==> config.mk <==
export PLATFORM = asap7
export DESIGN_NAME = hazard_sequencer
export DESIGN_NICKNAME = d
export VERILOG_FILES = /design/src/rtl/hazard_sequencer.sv
export SDC_FILE = /design/constraint.sdc
export NUM_CORES = 1
export LEC_CHECK = 0
export ABC_AREA = 1
export BUFFER_PORTS_ARGS = -buffer_cell BUFx2_ASAP7_75t_R
export CORE_UTILIZATION = 39
export CORNER = TC
export DETAILED_ROUTE_END_ITERATION = 6
export PLACE_DENSITY = 0.8
export SLEW_MARGIN = 20
export SYNTH_ARGS = -nofsm -noshare
export SYNTH_HDL_FRONTEND = slang
export SYNTH_SLANG_ARGS = --single-unit
==> constraint.sdc <==
# times in ps, capacitances in fF
create_clock -name CLK -period 210 [get_ports CLK]
set_input_delay 31.5 -clock CLK [delete_from_list [all_inputs] [get_ports CLK]]
set_output_delay 31.5 -clock CLK [all_outputs]
set_load 2 [all_outputs]
==> src/rtl/hazard_sequencer.sv <==
// -----------------------------------------------------------------------------
// hazard_sequencer
//
// Pipeline hazard and stall sequencer for a five-stage in-order core.
// Decides, every cycle, which pipeline latches advance, which are flushed
// and whether the PC loads. It handles four conditions:
//   - data-memory wait
//   - taken-branch redirect
//   - load-use interlock
//   - instruction-fetch miss
// It also handles a sticky processor halt.
//
// Optional feature:
//   HAZARD_PERF_CNT_EN  when defined, builds saturating 16-bit stall/flush
//                       performance counters. When undefined, both counter
//                       outputs are tied to zero and no counter flops exist.
//
// Ports:
//   CLK                 rising-edge clock
//   nRST                asynchronous active-low reset
//   ihit                instruction fetch completes this cycle
//   dhit                data access in MEM completes this cycle
//   ifid_rs, ifid_rt    source registers of the instruction in ID
//   idex_dREN           instruction in EX is a load
//   idex_wsel           destination register of the instruction in EX
//   exmem_dREN/dWEN     memory read / write in MEM
//   exmem_branch_taken  redirect resolved in MEM
//   exmem_halt          halt instruction in MEM
//   pc_en               PC load enable
//   ifid_enable, ifid_flush, idex_enable, idex_flush, exmem_enable,
//   exmem_flush, memwb_enable
//                       pipeline latch controls
//   halt                processor halted (sticky until reset)
//   stall_cnt           cycles with pc_en=0 outside HALTED/reset (saturating)
//   flush_cnt           branch-flush cycles (saturating)
//   state_dbg           current sequencer state (0=RUN, 1=MEMWAIT, 2=HALTED)
//
// Handshake note: this block has no valid/ready channels. Every output is a
// level that applies to the current cycle and is consumed by the latches on
// the next rising edge of CLK.
// -----------------------------------------------------------------------------
module hazard_sequencer (
  input  logic        CLK,
  input  logic        nRST,
  input  logic        ihit,
  input  logic        dhit,
  input  logic [4:0]  ifid_rs,
  input  logic [4:0]  ifid_rt,
  input  logic        idex_dREN,
  input  logic [4:0]  idex_wsel,
  input  logic        exmem_dREN,
  input  logic        exmem_dWEN,
  input  logic        exmem_branch_taken,
  input  logic        exmem_halt,
  output logic        pc_en,
  output logic        ifid_enable,
  output logic        ifid_flush,
  output logic        idex_enable,
  output logic        idex_flush,
  output logic        exmem_enable,
  output logic        exmem_flush,
  output logic        memwb_enable,
  output logic        halt,
  output logic [15:0] stall_cnt,
  output logic [15:0] flush_cnt,
  output logic [1:0]  state_dbg
);

  typedef enum logic [1:0] {
    ST_RUN     = 2'd0,
    ST_MEMWAIT = 2'd1,
    ST_HALTED  = 2'd2
  } state_t;

  state_t state;

  logic memop;
  logic freeze;
  logic load_use;

  assign memop  = exmem_dREN | exmem_dWEN;
  assign freeze = memop & ~dhit;

  // A load in EX whose destination feeds an operand of the instruction in ID.
  // Register 0 is hard-wired to zero, so it never creates a dependency.
  assign load_use = idex_dREN & (idex_wsel != 5'd0) &
                    ((idex_wsel == ifid_rs) | (idex_wsel == ifid_rt));

  // ---------------------------------------------------------------------------
  // State register.
  // A halt in MEM is latched only when MEM is not frozen. Then the halt
  // instruction itself retires through MEM/WB on the latching edge.
  // ---------------------------------------------------------------------------
  always_ff @(posedge CLK or negedge nRST) begin
    if (!nRST) begin
      state <= ST_RUN;
    end else begin
      unique case (state)
        ST_RUN: begin
          if (exmem_halt && !freeze) state <= ST_HALTED;
          else if (freeze)           state <= ST_MEMWAIT;
        end
        ST_MEMWAIT: begin
          if (exmem_halt && !freeze) state <= ST_HALTED;
          else if (dhit)             state <= ST_RUN;
        end
        ST_HALTED: state <= ST_HALTED;
        default:   state <= ST_RUN;
      endcase
    end
  end

  assign state_dbg = state;

  // ---------------------------------------------------------------------------
  // Latch controls, highest priority first:
  // HALTED, freeze, branch, load-use, fetch miss, normal.
  // During reset, every control is forced low regardless of the inputs.
  // ---------------------------------------------------------------------------
  always_comb begin
    pc_en        = 1'b0;
    ifid_enable  = 1'b0;
    ifid_flush   = 1'b0;
    idex_enable  = 1'b0;
    idex_flush   = 1'b0;
    exmem_enable = 1'b0;
    exmem_flush  = 1'b0;
    memwb_enable = 1'b0;
    halt         = 1'b0;

    if (!nRST) begin
      // Everything stays low while reset is asserted.
    end else if (state == ST_HALTED) begin
      halt = 1'b1;
    end else if (freeze) begin
      // Whole pipe holds. A branch or halt sitting in MEM waits here for dhit.
    end else if (exmem_branch_taken) begin
      pc_en        = 1'b1;
      ifid_enable  = 1'b1;
      ifid_flush   = 1'b1;
      idex_enable  = 1'b1;
      idex_flush   = 1'b1;
      exmem_enable = 1'b1;
      exmem_flush  = 1'b1;
      memwb_enable = 1'b1;
    end else if (load_use || !ihit) begin
      // PC and IF/ID hold. ID/EX loads a bubble so the older instructions
      // drain one slot. This is the only case where a flush comes without
      // the matching enable being fully meaningful: idex is enabled here.
      idex_enable  = 1'b1;
      idex_flush   = 1'b1;
      exmem_enable = 1'b1;
      memwb_enable = 1'b1;
    end else begin
      pc_en        = 1'b1;
      ifid_enable  = 1'b1;
      idex_enable  = 1'b1;
      exmem_enable = 1'b1;
      memwb_enable = 1'b1;
    end
  end

  // ---------------------------------------------------------------------------
  // Performance counters
  // ---------------------------------------------------------------------------
`ifdef HAZARD_PERF_CNT_EN
  logic stall_cycle;
  logic branch_flush;

  // pc_en is already low during reset; the HALTED check keeps halt time out
  // of the stall count.
  assign stall_cycle  = nRST & ~pc_en & (state != ST_HALTED);
  // A full flush triple only ever comes from the branch case.
  assign branch_flush = ifid_flush & exmem_flush;

  always_ff @(posedge CLK or negedge nRST) begin
    if (!nRST) begin
      stall_cnt <= 16'd0;
      flush_cnt <= 16'd0;
    end else begin
      if (stall_cycle && (stall_cnt != 16'hFFFF))
        stall_cnt <= stall_cnt + 16'd1;
      if (branch_flush && (flush_cnt != 16'hFFFF))
        flush_cnt <= flush_cnt + 16'd1;
    end
  end
`else
  assign stall_cnt = 16'd0;
  assign flush_cnt = 16'd0;
`endif

endmodule

==> flow_summary.json, run 1 <==
{
  "status": "complete, but fails checks",
  "violations": "setup timing",
  "cts.sinks": 2,
  "wl_per_cell_um": 1.17,
  "cp-startpoint": "state_dbg[0]$_DFFE_PN0P_",
  "finalWirelength_um": 197,
  "dr_wl_m4_um": 30,
  "dr.pass1.iters": 1,
  "total_power_uw": 74.9,
  "drcViolationCount": 0,
  "clock_latency_ps": 32,
  "syn_area_per_cell_um2": 0.104,
  "final_hold_viol_count": 0,
  "numCtsBuffers": 3,
  "rsz0062_at_grt": "true",
  "drv_slew": 0,
  "drv_cap": 0,
  "largest_register_ff_count": 2,
  "drt-m2-wl_um": 52,
  "grt_usage": 0.0491,
  "critPathRequiredTime_ps": 179,
  "dieArea_um2": 48.5,
  "vdd_ir_drop_max_mv": 2.54,
  "worstSetupPathType": "register to output pin",
  "gp_congestion": 0.479,
  "drive_above_1_share": 0.515,
  "yosys_register_bits": 2,
  "yosysTopAreaCell": "BUFx2",
  "setup_violations": 8,
  "ant_nets": 0,
  "core_area_um2": 23.9,
  "overflow": 0,
  "p_leak_nw": 10.7,
  "ys_types": 24,
  "fmax_mhz": 4160,
  "synth_area_um2": 9.61,
  "layout_common_cells": "TIELOx1, BUFx2, BUFx3",
  "r2r_start": "state_dbg[0]$_DFFE_PN0P_",
  "hpwlAfterDp_um": 182,
  "final.setup.worst_slack_ps": -30.3,
  "clk_transition_reported_paths_ps": 7,
  "die_w_um": 6.96,
  "initial_core_util": 0.402,
  "ys_seq_area_frac": 0.0789,
  "grt_max_degree": 6,
  "routed-wl-m3_um": 87,
  "rr_endpoint": "state_dbg[0]$_DFFE_PN0P_",
  "yosysTopAreaCellShare": 0.273,
  "min_period_ps": 240,
  "ys_warn_count": 1,
  "placedCellCount": 160,
  "h-tree-depth": 1,
  "slew_headroom": 0.891,
  "timing.final.crit_share": 1.14,
  "via_per_inst": 4.38,
  "tightestPinTransition_ps": 35.0,
  "drtIter0Drc": 0,
  "fin_nets": 158,
  "final_common_cell": "TIELOx1",
  "grt_pass1_wl_um": 307,
  "reg2reg_depth": 6,
  "ys_top_cells_by_area": "BUFx2, XOR2x2, XNOR2x2",
  "vias": 736,
  "worstPathArrival_ps": 209,
  "row_count": 18,
  "numPortBuffers": 34,
  "cts-root-buf": "BUFx2",
  "stdcell_count": 168,
  "syn_to_final_growth_pct": 35.4,
  "crit_path_end_kind": "output pin",
  "cp-endpoint": "pc_en",
  "reg2reg_slack_ps": 19,
  "power_density_nw_per_um2": 5760,
  "syn_inst": 92,
  "diodes": 0,
  "hold_path_class": "input pin to async pin",
  "crit_fanout": 4,
  "worst_setup_path_start_kind": "register",
  "pin_count": 67,
  "chipHeight_um": 6.96,
  "skew_ps": 0.820,
  "grt_pass1_vias": 786,
  "cts_tree": "done",
  "max-clock-path-buffers": 2
}
-- what timing repair did --
action | in CTS | in global routing
endpoints found under the hold margin | 2 | 0
resized for setup | 8 | 3
hold buffers | 1 | 0
setup buffers | 2 | 2
pin swaps | 0 | 0
endpoints found under the setup margin | 8 | 8
-- routing by layer --
layer  GRT usage  up-vias  share of wire
M6             0        0              0
M7             0        -              0
M3        0.0860       82           0.44
M2        0.0762      327           0.26
M1             -      291              -
M4        0.0425       36           0.15
M5        0.0426        0           0.14
-- synth_stat cells, drive strengths merged --
| cell type | instances |
|---|---|
| NAND3 | 3 |
| OR3 | 2 |
| NOR3 | 1 |
| TIELO | 1 |
| DFFASRHQN | 2 |
| OA21 | 1 |
| NAND2 | 5 |
| OR2 | 1 |
| XOR2 | 8 |
| NOR2 | 6 |
| TIEHI | 1 |
| XNOR2 | 7 |
| AOI21 | 3 |
| INV | 8 |
| AND3 | 2 |
| OAI21 | 3 |
| AND4 | 1 |
| AND2 | 1 |
| BUF | 36 |
-- stage by stage --
step / worst slack (ps) / TNS [ps] / util / instance area (um2) / hold slack, ps
finish: -30.3 / -189 / 0.545 / 13.0 / 7.11
global route: -38.7 / -245 / 0.545 / 13.0 / 6.43
CTS: -30.2 / -190 / 0.532 / 12.7 / 6.56
detailed placement: -12.1 / -28.5 / 0.507 / 12.1 / 26.4
global placement: -10.7 / -23.1 / 0.507 / 12.1 / 26.1
floorplan: -12.0 / -17.7 / - / 11.1 / 10.3
-- worst max-delay path: stages (launching register included) --
cell and delay (ps):
DFFASRHQNx1 62, INVx2 15, NOR2x1 13, INVx2 12
AND3x4 29, INVx3 9, AOI21x1 15, BUFx3 22
-- cells by family (layout without fill, tap and decap cells) --
family | count (synthesis) | after routing | synth area share
xor gates and xnor gates | 15 | 15 | 0.252
and+or+nand+nor | 22 | 22 | 0.264
other | 2 | 34 | 0.00910
AOI/OAI and AO/OA | 7 | 7 | 0.0835
DFF | 2 | 2 | 0.0789
buffers and inverters | 44 | 52 | 0.313
-- power by group --
part	internal, mW	total, mW	switching (mW)
Clock	0.0142	0.0200	0.00577
Sequential	0.00794	0.00794	0
Combinational	0.0209	0.0469	0.0260
Total	0.0431	0.0749	0.0318
-- worst min path at each step --
stage,startpoint,end,slack (ps)
6_report,nRST,state_dbg[1]$_DFFE_PN0P_,7
3_3_place_gp,nRST,state_dbg[1]$_DFFE_PN0P_,26
3_5_place_dp,nRST,state_dbg[1]$_DFFE_PN0P_,26
4_1_cts,nRST,state_dbg[0]$_DFFE_PN0P_,7
2_1_floorplan,nRST,state_dbg[0]$_DFFE_PN0P_,10
5_1_grt,nRST,state_dbg[0]$_DFFE_PN0P_,6
-- final cells by class --
cell class	instances	area [um2]
timing repair buffer	41	3.31
inverter	8	0.423
sequential	2	0.758
tie	34	1.49
fill	169	10.9
tap	36	1.05
clock buffer	3	0.219
multi-input combinational	44	5.76
No activity file was read; power rests on OpenSTA's default activity.
==> run 2, diff against run 1 <==
--- a/config.mk
+++ b/config.mk
@@ -7,10 +7,10 @@
 export LEC_CHECK = 0
 export ABC_AREA = 1
 export BUFFER_PORTS_ARGS = -buffer_cell BUFx2_ASAP7_75t_R
-export CORE_UTILIZATION = 39
+export CORE_UTILIZATION = 25
 export CORNER = TC
 export DETAILED_ROUTE_END_ITERATION = 6
-export PLACE_DENSITY = 0.8
+export PLACE_DENSITY_LB_ADDON = 0.12
 export SLEW_MARGIN = 20
 export SYNTH_ARGS = -nofsm -noshare
 export SYNTH_HDL_FRONTEND = slang
==> run 2 against run 1 <==
  * The run still ends with setup timing unresolved
  * Critical path depth unchanged
  * Sequential share of layout area barely moved
  * Register-to-register slack better by 16 ps
  * First-iteration DRC count unchanged
  * Clock skew is 0.13 ps higher
  * Non-clock buffer count shrank 1
  * Core utilization down 19 points
  * Flip-flop and latch count unchanged
  * Sequential power about the same
  * Routed wire length decreased by 2.5%
  * Hold slack gained 0.21 ps
  * Maximum frequency increased by 1.2%
  * Highest routed layer unchanged
==> flow_summary.json, run 2 (synthesis results as in run 1) <==
{
  "status": "complete, but fails checks",
  "violations": "setup timing",
  "final.setup.worst_slack_ps": -27.6,
  "chipHeight_um": 8.20,
  "numPortBuffers": 34,
  "total_power_uw": 74.8,
  "clock_latency_ps": 33,
  "grt_pass1_vias": 790,
  "timing.final.crit_share": 1.13,
  "fmax_mhz": 4210,
  "cts-root-buf": "BUFx2",
  "drive_above_1_share": 0.511,
  "gp_congestion": 0.481,
  "combPwrFrac": 0.625,
  "final_core_util": 0.356,
  "cp-endpoint": "pc_en",
  "rr_endpoint": "state_dbg[1]$_DFFE_PN0P_",
  "core_area_um2": 36.6,
  "worst_setup_path_start_kind": "register",
  "crit_fanout": 3,
  "h-tree-depth": 1,
  "overflow": 0,
  "finalWirelength_um": 192,
  "crit_path_end_kind": "output pin",
  "power_density_nw_per_um2": 5740,
  "dieArea_um2": 67.2,
  "grt_max_degree": 6,
  "dr.pass1.iters": 1,
  "clk_transition_reported_paths_ps": 7,
  "stdcell_count": 175,
  "slew_headroom": 0.891,
  "min_period_ps": 238,
  "drtIter0Drc": 0,
  "fin_setup_tns_ps": -191,
  "reg2reg_slack_ps": 36,
  "cts.sinks": 2,
  "swShare": 0.424,
  "max-clock-path-buffers": 2,
  "pre_cts_ws_ps": -15.5,
  "wl_per_cell_um": 1.10,
  "via_per_inst": 3.94,
  "placedCellCount": 169,
  "seq_power_share": 0.106,
  "setup_violations": 8,
  "r2r_start": "state_dbg[0]$_DFFE_PN0P_",
  "row_count": 22,
  "skew_ps": 0.954,
  "critPathRequiredTime_ps": 179,
  "p_leak_nw": 10.0,
  "syn_to_final_growth_pct": 35.7,
  "routed-wl-m3_um": 73,
  "p_clk_frac": 0.269,
  "largest_register_ff_count": 2,
  "final_common_cell": "TIELOx1",
  "ant_nets": 0,
  "vias": 690,
  "tightestPinTransition_ps": 34.9,
  "hold_path_class": "input pin to async pin",
  "worstSetupPathType": "register to output pin",
  "grt_pass1_wl_um": 311,
  "numCtsBuffers": 3,
  "layout_common_cells": "TIELOx1, BUFx2, BUFx3",
  "fin_nets": 157,
  "pin_count": 67,
  "drcViolationCount": 0,
  "grt_usage": 0.0362,
  "switchingPower_uw": 31.8,
  "drv_slew": 0,
  "worstPathArrival_ps": 206,
  "reg2reg_depth": 7,
  "internal_power_uw": 43.1,
  "rsz0062_at_grt": "true",
  "initial_core_util": 0.263,
  "vdd_ir_drop_max_mv": 1.23,
  "cp-startpoint": "state_dbg[0]$_DFFE_PN0P_",
  "drt-m2-wl_um": 62,
  "diodes": 0,
  "die_w_um": 8.20,
  "drv_cap": 0,
  "cts_tree": "done",
  "dr_wl_m4_um": 37,
  "final_hold_viol_count": 0,
  "hpwlAfterDp_um": 187
}
==> run 2: cell types whose count changed in the layout (fill, tap and decap cells not counted) <==
cell,previous run,this run
BUFx3,12,13
BUFx6f,2,0
==> run 2: area by class of cell <==
type | count | area (um2)
timing repair buffer | 40 | 3.11
clock buffer | 3 | 0.219
fill | 200 | 23.5
inverter | 8 | 0.423
tap | 44 | 1.28
tie | 34 | 1.49
sequential | 2 | 0.758
multi-input combinational | 44 | 5.76
==> run 2: how the worst min path moves through the flow <==
| stage | slack [ps] | from | endpoint |
|---|---|---|---|
| finish | 7 | nRST | state_dbg[0]$_DFFE_PN0P_ |
| global route | 5 | nRST | state_dbg[0]$_DFFE_PN0P_ |
| CTS | 7 | nRST | state_dbg[0]$_DFFE_PN0P_ |
| detailed placement | 27 | nRST | state_dbg[0]$_DFFE_PN0P_ |
| global placement | 27 | nRST | state_dbg[0]$_DFFE_PN0P_ |
| floorplan | 10 | nRST | state_dbg[0]$_DFFE_PN0P_ |
==> run 2: timing repair <==
action | 4_1_cts | 5_1_grt
hold endpoints to repair | 2 | 0
setup buffers | 1 | 1
hold buffers | 1 | 0
pin swaps | 0 | 0
setup endpoints to repair | 8 | 8
gates resized for setup | 9 | 0
==> run 2: through the flow <==
step,hold WS [ps],cell area (um2)
after global routing,5.09,13.0
after global placement,26.7,12.4
after CTS,6.51,12.9
final,7.32,13.0
after floorplan,10.3,11.1
after detailed placement,26.6,12.4
==> run 2: critical path: stages (launching register included) <==
cell,delay [ps]
DFFASRHQNx1,61
INVx2,14
NOR2x1,13
INVx2,12
AND3x4,28
INVx3,9
AOI21x1,14
BUFx3,21
==> run 2: metal layers <==
layer	vias to the layer above	track usage	share of wire
M1	290	-	-
M6	0	0	0
M3	70	0.0615	0.38
M4	28	0.0319	0.19
M7	-	0	0
M5	0	0.0264	0.099
M2	302	0.0623	0.32
==> run 2: power by group through the flow <==
stage / Clock (mW) / Combinational (mW) / Sequential [mW]
after floorplan: 0 / 0.0438 / 0.00804
after global placement: 0 / 0.0464 / 0.00804
after detailed placement: 0 / 0.0464 / 0.00804
after CTS: 0.0208 / 0.0468 / 0.00794
after global routing: 0.0221 / 0.0494 / 0.00793
final: 0.0201 / 0.0468 / 0.00794
==> run 3, diff against run 2 <==
--- a/config.mk
+++ b/config.mk
@@ -7,7 +7,7 @@
 export LEC_CHECK = 0
 export ABC_AREA = 1
 export BUFFER_PORTS_ARGS = -buffer_cell BUFx2_ASAP7_75t_R
-export CORE_UTILIZATION = 25
+export CORE_UTILIZATION = 39
 export CORNER = TC
 export DETAILED_ROUTE_END_ITERATION = 6
 export PLACE_DENSITY_LB_ADDON = 0.12
==> run 3 against run 2 <==
  * Die area is 28% lower
  * The flow still finishes with violations (setup timing)
  * Setup slack worse by 1.2 ps
  * Largest power group unchanged
  * Critical endpoint unchanged
  * Sequential share of layout area is 0.11 points higher
  * Cell area fell by 1.8%
  * Highest routed layer unchanged
  * Flip-flop and latch count unchanged
==> flow_summary.json, run 3 (synthesis results as in run 1) <==
{
  "status": "complete, but fails checks",
  "violations": "setup timing",
  "critPathRequiredTime_ps": 179,
  "numCtsBuffers": 3,
  "reg2reg_slack_ps": 35,
  "worstPathArrival_ps": 207,
  "final_core_util": 0.536,
  "p_leak_nw": 10.0,
  "fillers": 157,
  "cts_tree": "done",
  "placedCellCount": 160,
  "drv_slew": 0,
  "worst_setup_path_start_kind": "register",
  "whs_ps": 7.54,
  "row_count": 18,
  "fin_nets": 157,
  "ant_nets": 0,
  "final.setup.worst_slack_ps": -28.8,
  "die_w_um": 6.96,
  "fin_setup_tns_ps": -196,
  "seq_power_share": 0.107,
  "internal_power_uw": 43.1,
  "grt_pass1_wl_um": 306,
  "largest_register_ff_count": 2,
  "slew_headroom": 0.891,
  "clk_transition_reported_paths_ps": 7,
  "rr_endpoint": "state_dbg[1]$_DFFE_PN0P_",
  "dr.pass1.iters": 2,
  "swShare": 0.421,
  "cts.sinks": 2,
  "worstSetupPathType": "register to output pin",
  "dieArea_um2": 48.5,
  "numPortBuffers": 34,
  "vdd_ir_drop_max_mv": 3.47,
  "overflow": 0,
  "combPwrFrac": 0.628,
  "tightestPinTransition_ps": 34.7,
  "core_area_um2": 23.9,
  "crit_path_end_kind": "output pin",
  "power_density_nw_per_um2": 5810,
  "via_per_inst": 4.16,
  "final_hold_viol_count": 0,
  "grt_usage": 0.0466,
  "final_common_cell": "TIELOx1",
  "layout_common_cells": "TIELOx1, BUFx2, BUFx3",
  "min_period_ps": 239,
  "crit_fanout": 3,
  "p_clk_frac": 0.265,
  "grt_pass1_vias": 765,
  "pin_count": 67,
  "gp_congestion": 0.480,
  "r2r_start": "state_dbg[0]$_DFFE_PN0P_",
  "vias": 694,
  "clock_latency_ps": 32,
  "reg2reg_depth": 7,
  "diodes": 0,
  "switchingPower_uw": 31.3,
  "rsz0062_at_grt": "true",
  "drv_cap": 0,
  "hpwlAfterDp_um": 178,
  "design_area_um2": 12.8,
  "skew_ps": 0.803,
  "wl_per_cell_um": 1.10,
  "grt_max_degree": 6,
  "total_power_uw": 74.3,
  "h-tree-depth": 1,
  "chipHeight_um": 6.96,
  "syn_to_final_growth_pct": 33.2,
  "drive_above_1_share": 0.511,
  "hold_path_class": "input pin to async pin",
  "setup_violations": 8,
  "stdcell_count": 167,
  "timing.final.crit_share": 1.14,
  "pre_cts_ws_ps": -14.4,
  "drtIter0Drc": 6,
  "initial_core_util": 0.402,
  "placed_cell_area_um2": 12.1,
  "finalWirelength_um": 183,
  "cts-root-buf": "BUFx2",
  "drcViolationCount": 0,
  "max-clock-path-buffers": 2,
  "fmax_mhz": 4190
}
## run 3: final cells by class
type                       count  area [um2]  area share
tap                           36        1.05      0.0820
inverter                       8       0.423      0.0330
clock buffer                   3       0.219      0.0171
multi-input combinational     44        5.76       0.450
timing repair buffer          40        3.11       0.243
sequential                     2       0.758      0.0592
tie                           34        1.49       0.116
## run 3: power by group through the flow
stage	combinational, mW	sequential (mW)	clock, mW
final	0.0467	0.00794	0.0197
after global routing	0.0491	0.00794	0.0208
after CTS	0.0466	0.00794	0.0200
after detailed placement	0.0463	0.00804	0
after global placement	0.0462	0.00804	0
after floorplan	0.0438	0.00804	0
## run 3: routing by layer
| metal | vias to the layer above | track usage | share of wire | routed length [um] |
|---|---|---|---|---|
| M5 | 0 | 0.0313 | 0.11 | 20 |
| M2 | 309 | 0.0981 | 0.37 | 68 |
| M6 | 0 | 0 | 0 | 0 |
| M7 | - | 0 | 0 | 0 |
| M4 | 26 | 0.0298 | 0.15 | 27 |
| M1 | 288 | - | - | - |
| M3 | 71 | 0.0744 | 0.36 | 66 |
## run 3: critical path, stage by stage, from the launching register on
cell	delay (ps)
DFFASRHQNx1	61
INVx2	14
NOR2x1	13
INVx2	12
AND3x4	28
INVx3	9
AOI21x1	15
BUFx3	22
## run 3: timing repair
item | 4_1_cts | 5_1_grt
hold buffers | 1 | 0
endpoints found under the setup margin | 8 | 8
setup buffers | 2 | 1
cloned | 0 | 0
hold endpoints to repair | 2 | 0
gates resized for setup | 9 | 0
## run 3: worst max-delay path by stage
stage / startpoint / to
final: state_dbg[0]$_DFFE_PN0P_ / pc_en
after global routing: state_dbg[0]$_DFFE_PN0P_ / ifid_enable
after CTS: state_dbg[0]$_DFFE_PN0P_ / pc_en
after detailed placement: idex_wsel[1] / pc_en
after global placement: idex_wsel[1] / ifid_enable
after floorplan: state_dbg[0]$_DFFE_PN0P_ / pc_en
